$ cat src/rtl/count_event_logger_pkg.sv
// Shared types and constants for the count_event_logger block.
// Event kind bit positions, the kind type and the drop counter width.
package count_event_logger_pkg;

    localparam int KIND_OVF = 0;
    localparam int KIND_THR = 1;
    localparam int DROP_W   = 8;

    typedef logic [1:0] kind_t;

endpackage

$ cat src/rtl/count_event_logger_sync_fifo.sv
// Single-clock FIFO with registered storage and wrap-bit pointers.
// Pushes into a full FIFO are taken only when a pop frees a slot on the same edge.
module sync_fifo #(
    parameter  int DW    = 18,
    parameter  int DEPTH = 4,
    localparam int AW    = $clog2(DEPTH)
) (
    input  logic          clk,
    input  logic          rst,
    input  logic          push,
    input  logic          pop,
    input  logic [DW-1:0] wdata,
    output logic [DW-1:0] rdata,
    output logic          full,
    output logic          empty,
    output logic [AW:0]   level
);

    logic [AW:0]   wr_q, wr_d;
    logic [AW:0]   rd_q, rd_d;
    logic [DW-1:0] mem_q [DEPTH];
    logic [DW-1:0] mem_d [DEPTH];
    logic          do_push;
    logic          do_pop;

    assign empty = (wr_q == rd_q);
    assign full  = (wr_q[AW] != rd_q[AW]) && (wr_q[AW-1:0] == rd_q[AW-1:0]);
    assign level = wr_q - rd_q;
    assign rdata = mem_q[rd_q[AW-1:0]];

    assign do_pop  = pop & ~empty;
    assign do_push = push & (~full | do_pop);

    always_comb begin
        mem_d = mem_q;
        wr_d  = wr_q;
        rd_d  = rd_q;
        if (do_push) begin
            mem_d[wr_q[AW-1:0]] = wdata;
            wr_d                = wr_q + 1'b1;
        end
        if (do_pop) begin
            rd_d = rd_q + 1'b1;
        end
    end

    always_ff @(posedge clk) begin
        if (rst) begin
            wr_q <= '0;
            rd_q <= '0;
        end else begin
            wr_q <= wr_d;
            rd_q <= rd_d;
        end
    end

    // Payload needs no reset: it is only visible once the pointers mark it valid.
    always_ff @(posedge clk) begin
        mem_q <= mem_d;
    end

endmodule

$ cat src/rtl/count_event_logger.sv
// Monitors a counter for overflow pulses and threshold crossings, timestamps
// each event and queues it for a valid/ready consumer; overflowing events are counted.
module count_event_logger
    import count_event_logger_pkg::*;
#(
    parameter  int WIDTH    = 8,
    parameter  int TS_WIDTH = 16,
    parameter  int DEPTH    = 4,
    localparam int LW       = $clog2(DEPTH) + 1
) (
    input  logic                clk,
    input  logic                rst,
    input  logic [WIDTH-1:0]    count_in,
    input  logic                overflow_in,
    input  logic [WIDTH-1:0]    threshold_in,
    input  logic                capture_en,
    output logic                event_valid,
    input  logic                event_ready,
    output logic [1:0]          event_kind,
    output logic [TS_WIDTH-1:0] event_ts,
    output logic [DROP_W-1:0]   drop_count,
    output logic [LW-1:0]       fifo_level
);

    localparam int FW = TS_WIDTH + 2;

    logic [TS_WIDTH-1:0] ts_q, ts_d;
    logic                hit_q, hit_d;
    logic [DROP_W-1:0]   drop_q, drop_d;

    logic    hit;
    logic    thr_evt;
    logic    ovf_evt;
    kind_t   kind;
    logic    evt;
    logic    pop;
    logic    push;
    logic    drop;
    logic    fifo_full;
    logic    fifo_empty;
    logic [FW-1:0] fifo_rdata;

    assign hit     = (count_in == threshold_in);
    assign thr_evt = hit & ~hit_q;
    assign ovf_evt = overflow_in;

    always_comb begin
        kind           = '0;
        kind[KIND_OVF] = ovf_evt;
        kind[KIND_THR] = thr_evt;
    end

    assign evt  = capture_en & (kind != 2'b00);
    assign pop  = event_valid & event_ready;
    assign push = evt & (~fifo_full | pop);
    assign drop = evt & fifo_full & ~pop;

    // hit_q tracks the compare even while capture is off, so re-enabling
    // on a held match does not manufacture an edge.
    always_comb begin
        ts_d   = ts_q + 1'b1;
        hit_d  = hit;
        drop_d = drop_q;
        if (drop && (drop_q != {DROP_W{1'b1}})) begin
            drop_d = drop_q + 1'b1;
        end
    end

    always_ff @(posedge clk) begin
        if (rst) begin
            ts_q   <= '0;
            hit_q  <= 1'b0;
            drop_q <= '0;
        end else begin
            ts_q   <= ts_d;
            hit_q  <= hit_d;
            drop_q <= drop_d;
        end
    end

    sync_fifo #(
        .DW    (FW),
        .DEPTH (DEPTH)
    ) u_fifo (
        .clk   (clk),
        .rst   (rst),
        .push  (push),
        .pop   (pop),
        .wdata ({kind, ts_q}),
        .rdata (fifo_rdata),
        .full  (fifo_full),
        .empty (fifo_empty),
        .level (fifo_level)
    );

    assign event_valid = ~fifo_empty;
    assign event_kind  = fifo_rdata[FW-1:TS_WIDTH];
    assign event_ts    = fifo_rdata[TS_WIDTH-1:0];
    assign drop_count  = drop_q;

endmodule

$ cat config.mk
export PLATFORM = asap7
export DESIGN_NAME = count_event_logger
export DESIGN_NICKNAME = d
export VERILOG_FILES = /design/src/rtl/count_event_logger_pkg.sv /design/src/rtl/count_event_logger_sync_fifo.sv /design/src/rtl/count_event_logger.sv
export SDC_FILE = /design/constraint.sdc
export NUM_CORES = 1
export LEC_CHECK = 0
export BUFFER_PORTS_ARGS = -buffer_cell BUFx2_ASAP7_75t_R
export CORE_MARGIN = 1
export CORE_UTILIZATION = 53
export CORNER = BC
export CTS_CLUSTER_SIZE = 28
export DETAILED_ROUTE_END_ITERATION = 10
export PLACE_DENSITY = 0.79
export RECOVER_POWER = 25
export SKIP_LAST_GASP = 1
export SLEW_MARGIN = 10
export SYNTH_ARGS = -nofsm -noshare
export SYNTH_HDL_FRONTEND = slang
export SYNTH_SLANG_ARGS = --single-unit
export TNS_END_PERCENT = 100
$ cat constraint.sdc
# times in ps, capacitances in fF
create_clock -name clk -period 220 [get_ports clk]
set_input_delay 11 -clock clk [delete_from_list [all_inputs] [get_ports clk]]
set_output_delay 11 -clock clk [all_outputs]
set_load 2 [all_outputs]
==> metrics.yaml, run 1 <==
worst_setup_path:
  worst-setup-path-type: "register to register"
  crit_fanout: 6
  crit_family: "simple AND/OR/NAND/NOR gates"
  startpoint_type: "register"
  crit_buf_inv: 2
  crit_path_cell_trace: "BUFx3 -> XOR2x2 -> OR4x2 -> AND4x2 -> BUFx6f -> AND4x1 -> AO21x1"
  cpPeakStageDelay_ps: 56
  cp-end-kind: "register"
  slowest_stage: "DFFHQNx2"
  worstPathArrival_ps: 260
  crit_required_ps: 261
finish:
  drive_gt1_share_pct: 35.28
  layout_commonest_cell: "DFFHQNx1"
  final_area_um2: 84.64
  syn_to_final_growth_pct: 13.60
  n_antenna_cell: 0
  nets: 654
  layout_common_cells: "DFFHQNx1, AND3x1, AOI21x1"
yosys:
  ys_types: 35
  synth_warnings: 1
  ys_ff_latch: 103
  netlist_area_um2: 74.50
  netlist_instances: 558
  postSynthAreaPerCell_um2: 0.1335
  seq_area_frac_synth_pct: 40.31
  syn-num-nets: 580
clock_network:
  clock-sinks: 103
  htreeDepth: 3
  cts_tree: "built"
  root_buffer: "BUFx4"
  clk_latency_ps: 49
  path_clk_slew_ps: 22
  cts_buffers: 9
  clockBufferDepth: 2
power_and_ir_drop:
  cellPowerDensity_mw_per_mm2: 22300
  peakVddDrop_v: 0.007666
  power_leakage_nw: 57.61
place:
  io_buffers: 50
  dp_hpwl_mm: 1.026
  placed_cell_area_um2: 80.96
  finalWeightedCongestion: 0.5508
timing:
  setup-tns-final_ps: 0
  skew_ps: 3.840
  hold_viol: 0
  period_minus_slack_ps: 218.7
  post-route-period-util_pct: 99.42
  setup_viol: 0
  rsz0062_at_grt: "true"
  worst_pin_slew_ps: 73.95
  max_freq_mhz: 4572
  max_slew_margin_pct: 76.89
  slew_violations: 0
route:
  wl_m4_um: 164
  routed_wl_mm: 1.499
  wl_per_cell_um: 2.079
  detail_route.first_pass.iterations: 3
  drtIter0Drc: 128
  num_vias: 5255
  drc_errors: 0
  wl_m3_um: 765
  wl_m2_um: 542
  final_antenna_net_count: 0
  vias_per_cell: 7.288
die:
  rows: 43
  dieArea_um2: 192.0
  die_h_um: 13.86
  coreArea_um2: 137.3
  die_x_um: 13.86
  io_pins: 51
  start_util_pct: 54.26
global_route:
  grt_pass1_wl_mm: 2.423
  grt.total_usage_pct: 9.691
  grt_max_degree: 36
  grt_pass1_vias: 4986
  grt_overflow: 0
hold_path:
  hp-class: "input port to register"
flow_run:
  max_cap_violations: 0
outcome:
  status: "completed"
## worst register-to-register path, stage delays in order (launching register included)
cell and delay, ps:
DFFHQNx2 56, BUFx3 21, XOR2x2 25, OR4x2 18, AND4x2 37, BUFx6f 19
AND4x1 22, AO21x1 13
## where the power goes
part,leakage (nW),total (W),internal (W),switching (W)
combinational,41.2,0.000529,0.000287,0.000242
clock,0.951,0.000349,0.000129,0.000220
sequential,15.4,0.00101,0.000907,0.000103
total,57.6,0.00189,0.00132,0.000565
## state kept, by name, indices dropped and copies added, names as in the netlist
register      flops
u_fifo.mem_q     72
ts_q             16
u_fifo.rd_q       3
drop_count        8
u_fifo.wr_q       3
hit_q             1
## through the flow
| step | hold slack, ps | utilization (%) | power (W) | worst slack, ps | instances |
|---|---|---|---|---|---|
| after global placement | 28.80 | 58.97 | 0.001526 | 14.09 | 688 |
| after global routing | 1.540 | 61.64 | 0.001941 | -3.425 | 721 |
| after detailed placement | 29.67 | 58.97 | 0.001536 | 11.52 | 688 |
| after floorplan | 25.99 | - | 0.001408 | -6.336 | 558 |
| after CTS | 1.336 | 61.45 | 0.001892 | -0.06435 | 720 |
| final | 0.9016 | 61.64 | 0.001888 | 1.286 | 721 |
## layer usage
layer / vias to the layer above / part of all wire (%) / GRT usage (%)
M1: 2064 / - / -
M2: 2849 / 36 / 21.79
M3: 314 / 51 / 20.18
M4: 28 / 11 / 2.975
M5: 0 / 1.8 / 2.140
M6: 0 / 0 / 0
M7: - / 0 / 0
## cell families (layout without fill, tap and decap cells)
kind of cell,Yosys count,after routing,share of synthesized area (%)
adder cells (fa/ha/maj),1,1,0.2740
XOR/XNOR,28,28,6.027
flip-flops,103,103,40.31
buffers and inverters,82,159,6.947
AND/OR/NAND/NOR,197,197,24.36
AO/OA/AOI/OAI,147,147,22.07
## final cells by class
type / count / area, um^2
fillers: 679 / 52.66
well taps: 86 / 2.508
flip-flops and latches: 103 / 30.06
clock inverters: 1 / 0.07290
inverters: 38 / 1.720
clock buffers: 13 / 1.254
repair buffers: 107 / 9.535
multi-input cells: 373 / 39.48
## what timing repair did
| action | 4_1_cts | 5_1_grt |
|---|---|---|
| hold buffers | 6 | 0 |
| endpoints found under the hold margin | 14 | 0 |
| gates cloned | 4 | 2 |
| resized for setup | 24 | 12 |
| endpoints found under the setup margin | 20 | 36 |
| pin swaps | 4 | 3 |
| setup buffers | 9 | 0 |
## path summary, 6_finish.rpt
kind / from / to / slack [ps] / depth (start not counted)
max: u_fifo.rd_q[1] / u_fifo.wr_q[2] / 1 / 7
min reg2reg: u_fifo.mem_q[29] / u_fifo.mem_q[29] / 36 / 1
max reg2reg: u_fifo.rd_q[1] / u_fifo.wr_q[2] / 1 / 7
min: overflow_in / u_fifo.mem_q[35] / 0.9 / 4
## Yosys cell counts (all sizes together)
master | n | area (um^2)
AND2 | 9 | 0.8456
AND3 | 91 | 7.975
AND4 | 10 | 1.021
AND5 | 3 | 0.3499
AO21 | 30 | 2.624
AO31 | 1 | 0.2333
AOI21 | 70 | 8.165
BUF | 44 | 3.499
DFFHQN | 103 | 30.03
FA | 1 | 0.2041
INV | 38 | 1.677
NAND2 | 37 | 3.412
NOR2 | 5 | 0.4374
NOR3 | 1 | 0.1604
OA21 | 3 | 0.3062
OA211 | 20 | 2.333
OA31 | 1 | 0.2187
OAI21 | 22 | 2.566
OR2 | 22 | 1.983
OR3 | 7 | 0.6561
OR4 | 8 | 0.8311
OR5 | 4 | 0.4811
XNOR2 | 14 | 2.245
XOR2 | 14 | 2.245
Power figures use the tool's default switching activity.
==> inputs of run 2 (changes only) <==
- PLACE_DENSITY: 0.79 -> 0.77
==> metrics.yaml, run 2 (same netlist as run 1, synthesis figures left out) <==
timing:
  max_slew_margin_pct: 80.05
  max_freq_mhz: 4574
  hold_viol: 0
  period_minus_slack_ps: 218.6
  rsz0062_at_grt: "true"
  post-route-period-util_pct: 99.37
  setup_viol: 0
  worst_pin_slew_ps: 63.84
  slew_violations: 0
  skew_ps: 3.836
worst_setup_path:
  cp-end-kind: "register"
  cp-startpoint: "u_fifo.rd_q[1]"
  worst-setup-path-type: "register to register"
  reg2reg_from: "u_fifo.rd_q[1]"
  crit_fanout: 19
  worstPathArrival_ps: 261
  r2r_slack_ps: 1
  crit_required_ps: 263
  r2r_cells: 7
  startpoint_type: "register"
route:
  wl_m4_um: 156
  final_antenna_net_count: 0
  wl_m3_um: 754
  num_vias: 5256
  drc_errors: 0
  routed_wl_mm: 1.503
  wl_per_cell_um: 2.085
  vias_per_cell: 7.290
  drtIter0Drc: 113
  detail_route.first_pass.iterations: 4
  wl_m2_um: 571
die:
  die_x_um: 13.86
  coreArea_um2: 137.3
  rows: 43
  io_pins: 51
  die_h_um: 13.86
  dieArea_um2: 192.0
  start_util_pct: 54.26
power_and_ir_drop:
  p_sw_w: 0.0005733
  intPower_w: 0.001395
  peakVddDrop_v: 0.007427
  cellPowerDensity_mw_per_mm2: 23040
  p_comb_share_pct: 26.7
  p_seq_share_pct: 51.4
  pwr-share-clk_pct: 21.9
  power_leakage_nw: 58.47
  p_total_w: 0.001968
  p_sw_share_pct: 29.13
finish:
  drive_gt1_share_pct: 34.80
  utilization_pct: 62.21
  syn_to_final_growth_pct: 14.64
  final_area_um2: 85.41
  layout_common_cells: "DFFHQNx1, AND3x1, AOI21x1"
  largest_reg_flops: 72
  instances_no_fill: 721
  layout_commonest_cell: "DFFHQNx1"
  nets: 654
  n_antenna_cell: 0
  nFillCells: 685
  top_register: "u_fifo.mem_q"
place:
  dp_hpwl_mm: 1.056
  io_buffers: 50
  finalWeightedCongestion: 0.5564
  placed_cell_area_um2: 81.52
  dp_cells: 693
flow_run:
  max_cap_violations: 0
outcome:
  status: "completed"
hold_path:
  hp-class: "input port to register"
  hold_depth: 4
  min-delay-start: "rst"
clock_network:
  path_clk_slew_ps: 21
  clockBufferDepth: 2
  clock-sinks: 103
  cts_buffers: 9
  htreeDepth: 3
  cts_tree: "built"
  clk_latency_ps: 50
  root_buffer: "BUFx4"
global_route:
  grt_pass1_wl_mm: 2.440
  grt_overflow: 0
  grt_pass1_vias: 4965
  grt.total_usage_pct: 9.804
  grt_max_degree: 30
-- run 2: routing by layer --
layer	track usage (%)	share of wire, %
M7	0	0
M2	22.72	38
M3	20.32	50
M4	2.359	10
M6	0	0
M5	2.205	1.3
-- run 2: critical path: stages (launching register included) --
cell and delay (ps):
DFFHQNx2 53, BUFx3 20, XOR2x2 26, OR4x1 22, AND4x1 31, BUFx6f 22
AND4x1 23, AO21x1 13
-- run 2: final cells by class --
class | count | area, um^2 | area share [%]
inverter | 38 | 1.706 | 1.997
sequential | 103 | 30.06 | 35.20
tap | 86 | 2.508 | 2.936
multi-input combinational | 373 | 39.40 | 46.13
timing repair buffer | 107 | 9.929 | 11.63
clock inverter | 2 | 0.1458 | 0.1707
clock buffer | 12 | 1.662 | 1.946
-- run 2: path summary, 6_finish.rpt --
| kind | endpoint |
|---|---|
| worst max-delay path | u_fifo.wr_q[2] |
| worst min-delay path | u_fifo.rd_q[1] |
| worst max register to register | u_fifo.wr_q[2] |
| worst min register to register | u_fifo.mem_q[11] |
-- run 2: repair_timing --
item                                   in CTS  in global routing
resized for setup                          20                 13
setup buffers                               6                  1
cloned                                      3                  0
endpoints found under the hold margin      11                  0
pin swaps                                   1                  7
setup endpoints to repair                  20                 90
hold buffers                                5                  0
-- run 2: power groups by stage --
stage / combinational, W / clock [W] / sequential, W
2_1_floorplan: 0.000377 / 0 / 0.00103
3_3_place_gp: 0.000489 / 0 / 0.00104
3_5_place_dp: 0.000495 / 0 / 0.00104
4_1_cts: 0.000520 / 0.000428 / 0.00101
5_1_grt: 0.000550 / 0.000447 / 0.00102
6_report: 0.000526 / 0.000430 / 0.00101
-- run 2: through the flow --
step                hold slack [ps]  TNS, ps  setup WS [ps]
finish                        1.785        0          1.394
global route                  1.157   -2.488         -1.516
CTS                          0.5005   -15.59         -1.959
detailed placement            28.97   -1.938         -1.073
global placement              28.91        0          4.872
floorplan                     25.99   -6.336         -6.336
